File: src/rtl/button_sync_debounce_pkg.sv
// Shared constants and helpers for the push-button front end.
// Optional build macro: FALL_PULSE_EN adds a falling-edge pulse output per channel.
package button_sync_pkg;

    // Default configuration of the synchroniser / debounce path
    localparam int DEF_SYNC_STAGES     = 32'sd2;
    localparam int DEF_DEBOUNCE_CYCLES = 32'sd16;

    // Channel assignment used by the clip-recorder control FSM
    localparam int CH_RESET   = 32'sd0;
    localparam int CH_CLIP    = 32'sd1;
    localparam int CH_PLAYREC = 32'sd2;
    localparam int CH_ACTION  = 32'sd3;

    // Width of the stability counter; it only has to reach cycles-1,
    // and never drops below one bit so the vector stays legal.
    function automatic int cnt_w(input int cycles);
        if (cycles <= 32'sd1) begin
            return 32'sd1;
        end else begin
            return $clog2(cycles);
        end
    endfunction

endpackage

File: src/rtl/button_sync_debounce_if.sv
// Button bundle between the raw pins and the control FSM.
// Optional build macro: FALL_PULSE_EN adds buttonsFall.
interface button_sync_debounce_if #(
    parameter int NUM_CH = 32'sd4
) ();

    logic [NUM_CH-1:0] buttonsIn;
    logic [NUM_CH-1:0] buttonsLevel;
    logic [NUM_CH-1:0] buttonsRise;
`ifdef FALL_PULSE_EN
    logic [NUM_CH-1:0] buttonsFall;
`endif

    // Pin side: drives the raw inputs, observes the cleaned outputs
    modport master (
        output buttonsIn,
        input  buttonsLevel,
        input  buttonsRise
`ifdef FALL_PULSE_EN
        ,
        input  buttonsFall
`endif
    );

    // Debouncer side
    modport slave (
        input  buttonsIn,
        output buttonsLevel,
        output buttonsRise
`ifdef FALL_PULSE_EN
        ,
        output buttonsFall
`endif
    );

endinterface

File: src/rtl/button_sync_debounce_channel.sv
// One button channel: synchroniser chain, stability counter, level and edge pulses.
// Optional build macro: FALL_PULSE_EN adds the registered falling-edge pulse.
module debounce_channel
    import button_sync_pkg::*;
#(
    parameter int SYNC_STAGES     = DEF_SYNC_STAGES,
    parameter int DEBOUNCE_CYCLES = DEF_DEBOUNCE_CYCLES
) (
    input  logic clock,
    input  logic reset,
    input  logic button_i,
    output logic level_o,
    output logic rise_o
`ifdef FALL_PULSE_EN
    ,
    output logic fall_o
`endif
);

    localparam int               CNT_W   = cnt_w(DEBOUNCE_CYCLES);
    localparam logic [CNT_W-1:0] CNT_MAX = CNT_W'(DEBOUNCE_CYCLES - 32'sd1);

    logic [SYNC_STAGES-1:0] sync_q;
    logic [SYNC_STAGES-1:0] sync_d;
    logic                   syncd_s;
    logic [CNT_W-1:0]       cnt_q;
    logic [CNT_W-1:0]       cnt_d;
    logic                   level_q;
    logic                   level_d;
    logic                   rise_q;
    logic                   rise_d;
`ifdef FALL_PULSE_EN
    logic                   fall_q;
    logic                   fall_d;
`endif

    // Shift the raw pin into the synchroniser; only stage 0 ever sees button_i
    always_comb begin
        sync_d = {sync_q[SYNC_STAGES-2:0], button_i};
    end

    assign syncd_s = sync_q[SYNC_STAGES-1];

    // Stability counter: any agreement with the current level clears the count,
    // the level flips only after DEBOUNCE_CYCLES consecutive disagreeing cycles
    always_comb begin
        cnt_d   = cnt_q;
        level_d = level_q;
        if (syncd_s == level_q) begin
            cnt_d = {CNT_W{1'b0}};
        end else if (cnt_q == CNT_MAX) begin
            level_d = syncd_s;
            cnt_d   = {CNT_W{1'b0}};
        end else begin
            cnt_d = cnt_q + CNT_W'(1'b1);
        end
    end

    // Edge pulses derive from the level about to be registered, so they
    // appear on the same edge as the level change and last one cycle
    always_comb begin
        rise_d = level_d & ~level_q;
`ifdef FALL_PULSE_EN
        fall_d = ~level_d & level_q;
`endif
    end

    // State and output registers; reset drops everything, including partial counts
    always_ff @(posedge clock or negedge reset) begin
        if (!reset) begin
            sync_q  <= {SYNC_STAGES{1'b0}};
            cnt_q   <= {CNT_W{1'b0}};
            level_q <= 1'b0;
            rise_q  <= 1'b0;
`ifdef FALL_PULSE_EN
            fall_q  <= 1'b0;
`endif
        end else begin
            sync_q  <= sync_d;
            cnt_q   <= cnt_d;
            level_q <= level_d;
            rise_q  <= rise_d;
`ifdef FALL_PULSE_EN
            fall_q  <= fall_d;
`endif
        end
    end

    assign level_o = level_q;
    assign rise_o  = rise_q;
`ifdef FALL_PULSE_EN
    assign fall_o  = fall_q;
`endif

endmodule

File: src/rtl/button_sync_debounce.sv
// Multi-channel push-button synchroniser and debouncer for the clip-recorder front end.
// Optional build macro: FALL_PULSE_EN adds buttonsFall (one-cycle 1->0 pulse).
module button_sync_debounce
    import button_sync_pkg::*;
#(
    parameter int NUM_CH          = 32'sd4,
    parameter int SYNC_STAGES     = DEF_SYNC_STAGES,
    parameter int DEBOUNCE_CYCLES = DEF_DEBOUNCE_CYCLES
) (
    input  logic                   clock,
    input  logic                   reset,
    button_sync_debounce_if.slave  bus
);

    // Reject configurations the channel logic cannot implement
    if (NUM_CH < 32'sd1) begin : g_bad_num_ch
        $error("button_sync_debounce: NUM_CH must be >= 1");
    end
    if (SYNC_STAGES < 32'sd2) begin : g_bad_sync
        $error("button_sync_debounce: SYNC_STAGES must be >= 2");
    end
    if (DEBOUNCE_CYCLES < 32'sd1) begin : g_bad_deb
        $error("button_sync_debounce: DEBOUNCE_CYCLES must be >= 1");
    end

    logic [NUM_CH-1:0] level_s;
    logic [NUM_CH-1:0] rise_s;
`ifdef FALL_PULSE_EN
    logic [NUM_CH-1:0] fall_s;
`endif

    // Channels share nothing but the clock and reset
    for (genvar i = 0; i < NUM_CH; i++) begin : g_ch
        debounce_channel #(
            .SYNC_STAGES     (SYNC_STAGES),
            .DEBOUNCE_CYCLES (DEBOUNCE_CYCLES)
        ) u_ch (
            .clock    (clock),
            .reset    (reset),
            .button_i (bus.buttonsIn[i]),
            .level_o  (level_s[i]),
            .rise_o   (rise_s[i])
`ifdef FALL_PULSE_EN
            ,
            .fall_o   (fall_s[i])
`endif
        );
    end

    assign bus.buttonsLevel = level_s;
    assign bus.buttonsRise  = rise_s;
`ifdef FALL_PULSE_EN
    assign bus.buttonsFall  = fall_s;
`endif

endmodule

File: src/flat_wrapper.sv
// flat-port wrapper written by rule: the top's interface ports become plain ports
module button_sync_debounce_flat import button_sync_pkg::*;
#(
    parameter int NUM_CH          = 32'sd4,
    parameter int SYNC_STAGES     = DEF_SYNC_STAGES,
    parameter int DEBOUNCE_CYCLES = DEF_DEBOUNCE_CYCLES
)
  (clock, reset, bus_buttonsIn, bus_buttonsLevel, bus_buttonsRise);
  button_sync_debounce_if #(.NUM_CH(NUM_CH)) bus_i ();
  input  logic clock;
  input  logic reset;
  input wire logic [$bits(bus_i.buttonsIn)-1:0] bus_buttonsIn;
  output wire logic [$bits(bus_i.buttonsLevel)-1:0] bus_buttonsLevel;
  output wire logic [$bits(bus_i.buttonsRise)-1:0] bus_buttonsRise;
  assign bus_i.buttonsIn = bus_buttonsIn;
  assign bus_buttonsLevel = bus_i.buttonsLevel;
  assign bus_buttonsRise = bus_i.buttonsRise;
  button_sync_debounce #(.NUM_CH(NUM_CH), .SYNC_STAGES(SYNC_STAGES), .DEBOUNCE_CYCLES(DEBOUNCE_CYCLES)) u_core (.clock(clock), .reset(reset), .bus(bus_i));
endmodule
File: config.mk
export PLATFORM = ihp-sg13g2
export DESIGN_NAME = button_sync_debounce_flat
export DESIGN_NICKNAME = d
export VERILOG_FILES = /design/src/rtl/button_sync_debounce_pkg.sv /design/src/rtl/button_sync_debounce_if.sv /design/src/rtl/button_sync_debounce_channel.sv /design/src/rtl/button_sync_debounce.sv /design/src/flat_wrapper.sv
export SDC_FILE = /design/constraint.sdc
export NUM_CORES = 1
export LEC_CHECK = 0
export ABC_AREA = 1
export BUFFER_PORTS_ARGS = -buffer_cell sg13g2_buf_1
export CORE_MARGIN = 22
export CORE_UTILIZATION = 57
export CTS_CLUSTER_DIAMETER = 80
export CTS_CLUSTER_SIZE = 8
export DETAILED_ROUTE_END_ITERATION = 6
export MAX_ROUTING_LAYER = Metal4
export PLACE_DENSITY = 0.81
export RECOVER_POWER = 100
export SLEW_MARGIN = 20
export SYNTH_ARGS = -nofsm -noshare
export SYNTH_HDL_FRONTEND = slang
export SYNTH_SLANG_ARGS = --single-unit
File: constraint.sdc
create_clock -name clock -period 1.6 [get_ports clock]
set_input_delay 0.32 -clock clock [delete_from_list [all_inputs] [get_ports clock]]
set_output_delay 0.32 -clock clock [all_outputs]
set_load 0.01 [all_outputs]
After elaboration in Yosys (flattened, before gate mapping):

Index checks and enable logic that the tools add are counted.

* bitwise gates (word level): 8
* equality and inequality tests: 8
* multiplexer cells: 16
* add/sub/neg operators: 4

Operator list (number)
* $mux W4: 8
* $add A4 B1 Y4 const B: 4
* $eq A4 B4 Y1 const B: 4
* $mux W1: 8
* $and A1 B1 Y1: 4
* $eq A1 B1 Y1: 4
* $not A1 Y1: 4

* output and inout port bits: 8
* register bits after elaboration: 32
* bits of input ports: 6
* word-level logic and storage cells: 52

Depth between registers and ports, before layout:

Gate-level depths: netlist (run 1).

* word-level depth: 4
* depth in mapped cells: 5

Hierarchy:

Synthesis (run 1) repeated with hierarchy kept, for this count alone.

* cell total of the unflattened synthesis: 112
* area total of the unflattened synthesis: 2228.1 µm²

By module, submodules not included
* debounce_channel: cells an instance 28, times used 4, sequential area each 391.9 µm², area an instance 557.0 µm²

Worst setup path after synthesis (run 1):

No wires, ideal clock.

* path type: register -> output
* start: register u_core.g_ch[0].u_ch.level_q
* end: output port bus_buttonsLevel[0]
* slack: 1.000 ns
* buffers on the path: 1
* required time: 1.280 ns
* arrival time: 0.280 ns
* cell stages (with the launch flop): 2
* cell sequence: dfrbpq_1 > buf_1

RTL lines
* start, declared: RTL line button_sync_debounce_channel.sv:28 `logic level_q;`
* start signal, assigned: RTL line button_sync_debounce_channel.sv:81 `level_q <= level_d;`
* end, declared: RTL line flat_wrapper.sv:13 `output wire logic [$bits(bus_i.buttonsLevel)-1:0] bus_buttonsLevel;`

No word-level cell between the ends.

Final worst setup path (run 1):

* start: register u_core.g_ch[2].u_ch.level_q
* end: output port bus_buttonsLevel[2]

RTL lines (RTL line)
* start, declared: button_sync_debounce_channel.sv:28
* start signal, assigned: button_sync_debounce_channel.sv:81

No word-level cell between the ends.

==> results of run 1 <==
-- how the worst min path moves through the flow --
| stage | cells after the start | slack (ps) | end | from |
|---|---|---|---|---|
| CTS | 1 | 180 | u_core.g_ch[0].u_ch.sync_q[0] | bus_buttonsIn[0] |
| detailed placement | 0 | 180 | u_core.g_ch[2].u_ch.sync_q[1] | u_core.g_ch[2].u_ch.sync_q[0] |
| floorplan | 0 | 180 | u_core.g_ch[0].u_ch.sync_q[1] | u_core.g_ch[0].u_ch.sync_q[0] |
| global route | 1 | 150 | u_core.g_ch[1].u_ch.sync_q[0] | bus_buttonsIn[1] |
| finish | 0 | 190 | u_core.g_ch[2].u_ch.sync_q[1] | u_core.g_ch[2].u_ch.sync_q[0] |
| global placement | 0 | 180 | u_core.g_ch[2].u_ch.sync_q[1] | u_core.g_ch[2].u_ch.sync_q[0] |
-- sequential cells by signal (all words and copies together) (netlist names) --
name	count
u_core.g_ch.u_ch.cnt_q	16
u_core.g_ch.u_ch.rise_o	4
u_core.g_ch.u_ch.level_o	4
u_core.g_ch.u_ch.sync_q	8
-- through the flow --
step / total power, mW / utilization
CTS: 1.43 / 0.640
floorplan: 1.15 / -
global placement: 1.17 / 0.618
global route: 1.47 / 0.632
finish: 1.42 / 0.632
detailed placement: 1.17 / 0.618
-- Yosys cell counts --
cell type	instances	area (um^2)
nand2_2	4	43.5
dfrbpq_1	32	1570
nand3_1	8	72.6
inv_1	12	65.3
nor2_1	16	116
nand2_1	20	145
buf_1	8	58.1
nor2b_1	4	36.3
xnor2_1	4	58.1
nor3_1	8	72.6
nor2b_2	4	50.8
-- cells by family (layout without fill, tap and decap cells) --
group | Yosys count | in the layout | share of synthesized area
and+or+nand+nor | 64 | 64 | 0.235
buffers and inverters | 20 | 38 | 0.0540
xor gates and xnor gates | 4 | 4 | 0.0254
DFF | 32 | 32 | 0.686
-- area by class of cell --
cell class / instances / share of cell area
Clock buffer: 9 / 0.0340
Inverter: 12 / 0.0272
Multi-Input combinational cell: 68 / 0.235
Sequential cell: 32 / 0.652
Timing Repair Buffer: 17 / 0.0513
-- report_power, final --
part | internal (mW) | switching (mW) | total [mW]
Sequential | 1.10 | 0.0134 | 1.12
Combinational | 0.0141 | 0.0227 | 0.0368
Clock | 0.110 | 0.159 | 0.269
-- routing by layer --
layer	GRT usage	vias up	routed length, um
Metal5	-	-	0
Metal4	0	0	57
Metal3	0.0656	14	1260
Metal2	0.104	353	1560
Metal1	-	425	-
==> flow_metrics.py, run 1 <==
metrics = {
    "run_status": {
        "outcome": "finished clean",
    },
    "placement": {
        "portBuffers": 13,
        "place_inst": 129,
        "placed_cell_area_um2": 2350,
        "hpwlAfterDp_um": 2280,
        "place_congestion": 0.612,
        "dp_slack_ps": 671,
    },
    "grt": {
        "antenna_found_initial": 0,
        "grt_overflow": 0,
        "grt_start_max_net_pins": 9,
        "grt_pass1_vias": 814,
        "track_usage": 0.0575,
        "grt_pass1_wl_um": 4830,
    },
    "setup_path": {
        "cpMaxStageDelayCell": "dfrbpq_1",
        "worstPathArrival_ps": 560,
        "worst-path-buf-inv": 1,
        "r2r_cells": 4,
        "cp_max_fo": 4,
        "startpoint": "u_core.g_ch[2].u_ch.level_o",
        "r2r-start": "u_core.g_ch[2].u_ch.cnt_q[0]",
        "cp_cell_sequence": "buf_1",
        "critical_path_class": "reg2out",
        "endpoint": "bus_buttonsLevel[2]",
        "r2r_slack_ps": 800,
        "crit_required_ps": 1280,
        "crit_path_end_kind": "output pin",
        "r2r_end": "u_core.g_ch[2].u_ch.rise_o",
        "critPathMaxStageDelay_ps": 230,
        "start_kind": "flop",
        "worst-path-stages": 1,
        "crit_family": "flip-flops",
    },
    "detailed_routing": {
        "post_drt_wl_per_cell_um": 20.9,
        "drcViolationCount": 0,
        "vias": 792,
        "drtIter0Drc": 45,
        "drtPass1Iterations": 5,
        "avgViaCountPerCell": 5.74,
        "antenna_left": 0,
        "totalWireLength_um": 2880,
    },
    "timing": {
        "rsz0062_at_grt": "no",
        "hold_viol": 0,
        "postLayoutSetupSlackWorst_ps": 722,
        "drv_fanout": 0,
        "whs_ps": 185,
        "max_freq_mhz": 1140,
        "setup_viol": 0,
        "relSlewSlack": 0.912,
        "setup_tns_ps": 0,
        "slew_violations": 0,
        "min_period_ps": 878,
        "min_period_over_period": 0.549,
        "tightest_slew_ps": 221,
        "finClkSkew_ps": 8.29,
    },
    "die": {
        "die_width_um": 107,
        "rows": 16,
        "design.die.area_um2": 11500,
        "start_util": 0.601,
        "io_pins": 14,
        "die_h_um": 107,
        "n_tap_cell": 0,
        "fp.coreArea_um2": 3800,
    },
    "clock_tree": {
        "h-tree-depth": 3,
        "clk_root_buffer_cell": "buf_2",
        "postCtsSetupBuffers": 0,
        "cts_buffers": 9,
        "hold_buffers": 0,
        "cts_sinks": 32,
        "cts_tree": "built",
        "ctsLongestPathBuffers": 2,
        "clk_latency_ps": 220,
        "ctsResizeCount": 0,
        "clkSlewWorstSetupHoldPaths_ps": 50,
    },
    "final_layout": {
        "diodes": 0,
        "design_area_um2": 2400,
        "drive_gt1_frac": 0.0652,
        "seq_area_um2": 1570,
        "layout_common_cells": "dfrbpq_1, nand2_1, buf_1",
        "area_delta_synth_final_pct": 5.16,
        "fillerInstances": 187,
        "fin_cells": 138,
        "multi_input_area_um2": 566,
        "final_common_cell": "dfrbpq_1",
        "nNetsFinal": 146,
    },
    "synthesis": {
        "yosysSeqAreaShare": 0.686,
        "synth_area_um2": 2290,
        "ys_ff_latch": 32,
        "synthesis.nets": 126,
        "synth_cell_type_count": 11,
        "syn_area_per_cell_um2": 19.1,
        "yosysWarnings": 1,
        "syn-instance-count": 120,
    },
    "power_and_ir_drop": {
        "leakage_nw": 98.1,
        "power.density_nw_per_um2": 592,
        "vdd_drop_max_uv": 7260,
    },
    "min_path": {
        "hp-class": "reg2reg",
    },
    "flow_run": {
        "cap_violations": 0,
    },
}
(Power assumes the default switching activity.)
==> run 2, diff against run 1 <==
Settings changed: CORE_UTILIZATION 57 to 56, PLACE_DENSITY 0.81 to 0.8.
Clock period 1.6 ns to 0.9 ns, I/O delays scaled along.
==> flow_metrics.py, run 2 (synthesis results as in run 1) <==
metrics = {
    "final_layout": {
        "largest_reg_flops": 16,
        "nNetsFinal": 146,
        "drive_gt1_frac": 0.0797,
        "design_area_um2": 2410,
        "layout_common_cells": "dfrbpq_1, nand2_1, buf_1",
        "final_common_cell": "dfrbpq_1",
        "area_delta_synth_final_pct": 5.48,
        "top_regs": "u_core.g_ch.u_ch.cnt_q: 16 flops, u_core.g_ch.u_ch.sync_q: 8 flops",
        "regMostFlops": "u_core.g_ch.u_ch.cnt_q",
        "diodes": 0,
        "fin_util": 0.629,
    },
    "grt": {
        "antenna_found_initial": 0,
        "track_usage": 0.0557,
        "grt_pass1_wl_um": 4700,
        "grt_start_max_net_pins": 9,
        "grt_pass1_vias": 847,
        "grt_overflow": 0,
    },
    "die": {
        "die_h_um": 108,
        "rows": 16,
        "n_tap_cell": 0,
        "start_util": 0.597,
        "design.die.area_um2": 11600,
        "io_pins": 14,
        "fp.coreArea_um2": 3830,
        "die_width_um": 108,
    },
    "timing": {
        "setup_tns_ps": 0,
        "max_freq_mhz": 1360,
        "drv_fanout": 0,
        "slew_violations": 0,
        "min_period_ps": 734,
        "tightest_slew_ps": 207,
        "rsz0062_at_grt": "no",
        "min_period_over_period": 0.816,
        "finClkSkew_ps": 4.77,
        "relSlewSlack": 0.917,
        "hold_viol": 0,
        "setup_viol": 0,
    },
    "power_and_ir_drop": {
        "power_mw": 2.52,
        "leakage_nw": 98.6,
        "vdd_drop_max_uv": 7530,
        "power.density_nw_per_um2": 1050,
    },
    "placement": {
        "portBuffers": 13,
        "placed_cell_area_um2": 2360,
        "hpwlAfterDp_um": 2210,
        "place_congestion": 0.604,
    },
    "clock_tree": {
        "hold_buffers": 0,
        "clk_root_buffer_cell": "buf_2",
        "ctsResizeCount": 0,
        "postCtsSetupBuffers": 0,
        "cts_tree": "built",
        "ctsLongestPathBuffers": 2,
        "h-tree-depth": 3,
        "clkSlewWorstSetupHoldPaths_ps": 50,
        "cts_buffers": 9,
        "cts_sinks": 32,
        "clk_latency_ps": 210,
    },
    "setup_path": {
        "crit_path_end_kind": "flop",
        "r2r_slack_ps": 170,
        "r2r_cells": 4,
        "cp_cell_sequence": "nand2_1 -> nor2b_1 -> nand3_1 -> nor2_1",
        "r2r-start": "u_core.g_ch[0].u_ch.cnt_q[0]",
        "critical_path_class": "reg2reg",
        "cp_max_fo": 4,
        "worstPathArrival_ps": 820,
        "start_kind": "flop",
        "critPathMaxStageDelay_ps": 210,
        "r2r_end": "u_core.g_ch[0].u_ch.rise_o",
        "startpoint": "u_core.g_ch[0].u_ch.cnt_q[0]",
        "crit_required_ps": 980,
        "cpMaxStageDelayCell": "dfrbpq_1",
    },
    "min_path": {
        "hp-start": "bus_buttonsIn[1]",
        "hp-class": "in2reg",
        "hold_depth": 1,
        "hold_end": "u_core.g_ch[1].u_ch.sync_q[0]",
    },
    "detailed_routing": {
        "drtIter0Drc": 49,
        "totalWireLength_um": 2780,
        "metal2_length_um": 1560,
        "metal4_wirelength_um": 92,
        "vias": 779,
        "wl_metal3_um": 1130,
        "drcViolationCount": 0,
        "avgViaCountPerCell": 5.64,
        "antenna_left": 0,
        "post_drt_wl_per_cell_um": 20.1,
        "drtPass1Iterations": 4,
    },
    "run_status": {
        "outcome": "finished clean",
    },
    "flow_run": {
        "cap_violations": 0,
    },
}
## run 2: worst max path at each step
stage | endpoint | slack [ps] | cells after the start
floorplan | u_core.g_ch[0].u_ch.rise_o | 320 | 4
global placement | u_core.g_ch[2].u_ch.cnt_q[0] | 210 | 2
detailed placement | u_core.g_ch[1].u_ch.level_o | 210 | 2
CTS | bus_buttonsLevel[3] | 160 | 1
global route | u_core.g_ch[3].u_ch.rise_o | 80 | 4
finish | u_core.g_ch[0].u_ch.rise_o | 170 | 4
## run 2: stage by stage
stage	cells	hold slack [ps]	setup slack (ps)
2_1_floorplan	120	184	318
3_3_place_gp	129	184	211
3_5_place_dp	129	184	206
4_1_cts	138	36.6	159
5_1_grt	138	10.8	81.8
6_report	138	44.1	166
## run 2: where the power goes
group / switching (mW) / internal, mW / total, mW
Combinational: 0.0402 / 0.0263 / 0.0665
Sequential: 0.0224 / 1.96 / 1.98
Clock: 0.274 / 0.196 / 0.470
## run 2: cell type report
cell class	count	area [um^2]
clock buffers	9	81.6
fillers	199	1420
inverters	12	65.3
multi-input cells	68	573
flip-flops and latches	32	1570
repair buffers	17	123
## run 2: worst max-delay path: cells and delay by family, from the launching register on
family | cells | cell delay, ps
DFF | 1 | 210
and+or+nand+nor | 4 | 390
## run 2: per-layer routing
layer   track usage  vias up  part of all wire
Metal1            -      428                 -
Metal2        0.106      337              0.56
Metal3       0.0566       14              0.41
Metal4      0.00392        0             0.033
Metal5            -        -                 0
==> run 3, diff against run 2 <==
Clock period 0.9 ns to 0.8 ns, I/O delays scaled along.
==> flow_metrics.py, run 3 (synthesis results as in run 1) <==
metrics = {
    "placement": {
        "placed_cell_area_um2": 2390,
        "hpwlAfterDp_um": 2100,
        "place_congestion": 0.600,
        "portBuffers": 13,
    },
    "min_path": {
        "hp-start": "u_core.g_ch[0].u_ch.sync_q[0]",
        "hp-class": "reg2reg",
    },
    "final_layout": {
        "top_regs": "u_core.g_ch.u_ch.cnt_q: 16 flops, u_core.g_ch.u_ch.sync_q: 8 flops",
        "largest_reg_flops": 16,
        "layout_common_cells": "dfrbpq_1, nand2_1, buf_1",
        "nNetsFinal": 151,
        "design_area_um2": 2490,
        "diodes": 0,
        "final_common_cell": "dfrbpq_1",
        "drive_gt1_frac": 0.0839,
        "area_delta_synth_final_pct": 8.81,
        "regMostFlops": "u_core.g_ch.u_ch.cnt_q",
    },
    "die": {
        "n_tap_cell": 0,
        "design.die.area_um2": 11600,
        "fp.coreArea_um2": 3830,
        "rows": 16,
        "die_width_um": 108,
        "die_h_um": 108,
        "io_pins": 14,
        "start_util": 0.597,
    },
    "power_and_ir_drop": {
        "power_mw": 2.85,
        "vdd_drop_max_uv": 11100,
        "leakage_nw": 98.4,
        "power.density_nw_per_um2": 1150,
    },
    "detailed_routing": {
        "post_drt_wl_per_cell_um": 18.9,
        "drtIter0Drc": 41,
        "drtPass1Iterations": 4,
        "metal4_wirelength_um": 34,
        "vias": 770,
        "avgViaCountPerCell": 5.38,
        "metal2_length_um": 1490,
        "totalWireLength_um": 2700,
        "antenna_left": 0,
        "drcViolationCount": 0,
        "wl_metal3_um": 1180,
    },
    "setup_path": {
        "critPathMaxStageDelay_ps": 210,
        "crit_required_ps": 900,
        "cp_cell_sequence": "nand2_1 -> nor2b_1 -> nand3_1 -> nor2_1",
        "cp_max_fo": 4,
        "startpoint": "u_core.g_ch[2].u_ch.cnt_q[0]",
        "r2r-start": "u_core.g_ch[2].u_ch.cnt_q[0]",
        "critical_path_class": "reg2reg",
        "start_kind": "flop",
        "crit_path_end_kind": "flop",
        "crit_family": "simple AND/OR/NAND/NOR gates",
        "r2r_slack_ps": 80,
        "worst-path-buf-inv": 0,
        "worstPathArrival_ps": 820,
        "cpMaxStageDelayCell": "dfrbpq_1",
    },
    "timing": {
        "rsz0062_at_grt": "no",
        "setup_viol": 0,
        "slew_violations": 0,
        "hold_viol": 0,
        "relSlewSlack": 0.914,
        "min_period_over_period": 0.898,
        "setup_tns_ps": 0,
        "min_period_ps": 718,
        "drv_fanout": 0,
        "tightest_slew_ps": 215,
        "max_freq_mhz": 1390,
        "finClkSkew_ps": 3.85,
    },
    "clock_tree": {
        "clk_latency_ps": 230,
        "cts_sinks": 32,
        "cts_tree": "built",
        "ctsLongestPathBuffers": 2,
        "clkSlewWorstSetupHoldPaths_ps": 50,
        "cts_buffers": 9,
        "h-tree-depth": 3,
        "clk_root_buffer_cell": "buf_2",
    },
    "grt": {
        "antenna_found_initial": 0,
        "grt_pass1_wl_um": 4560,
        "track_usage": 0.0557,
        "grt_pass1_vias": 789,
        "grt_overflow": 0,
        "grt_start_max_net_pins": 9,
    },
    "flow_run": {
        "cap_violations": 0,
    },
    "run_status": {
        "outcome": "finished clean",
    },
}
==> run 3: cell count changes in the layout (fill, tap and decap cells not counted) <==
cell           delta
dlygate4sd3_1     +4
buf_1             +1
nor2b_2           +1
nor2b_1           -1
==> run 3: repair_timing <==
action	4_1_cts	5_1_grt
hold endpoints to repair	1	3
resized for setup	0	0
hold buffers	1	3
setup buffers	0	0
==> run 3: layout make-up <==
type                            instances  area, um^2
Sequential cell                        32        1570
Multi-Input combinational cell         68         577
Timing Repair Buffer                   22         196
Clock buffer                            9        81.6
Inverter                               12        65.3
Fill cell                             181        1340
==> run 3: per-stage QoR <==
step,setup WS (ps),utilization,hold WS (ps),instances
2_1_floorplan,218,-,184,120
3_3_place_gp,154,0.623,185,130
3_5_place_dp,146,0.623,185,130
4_1_cts,56.1,0.649,2.59,140
5_1_grt,8.10,0.649,206,143
6_report,81.7,0.649,196,143
==> run 3: final timing paths <==
| check | endpoint | depth (start not counted) |
|---|---|---|
| min in group asynchronous | u_core.g_ch[1].u_ch.cnt_q[2] | 2 |
| min reg2reg | u_core.g_ch[0].u_ch.sync_q[1] | 0 |
| min | u_core.g_ch[0].u_ch.sync_q[1] | 0 |
| max | u_core.g_ch[2].u_ch.rise_o | 4 |
| max in group asynchronous | u_core.g_ch[3].u_ch.cnt_q[2] | 3 |
| max reg2reg | u_core.g_ch[2].u_ch.rise_o | 4 |
==> run 3: per-layer routing <==
layer,GRT usage,up-vias,part of all wire
Metal5,-,-,0
Metal1,-,438,-
Metal3,0.0625,9,0.44
Metal2,0.102,323,0.55
Metal4,0,0,0.013
==> run 3: power breakdown <==
group | switching, mW | internal (mW)
sequential | 0.0252 | 2.21
combinational | 0.0463 | 0.0415
clock | 0.310 | 0.219
total | 0.382 | 2.47
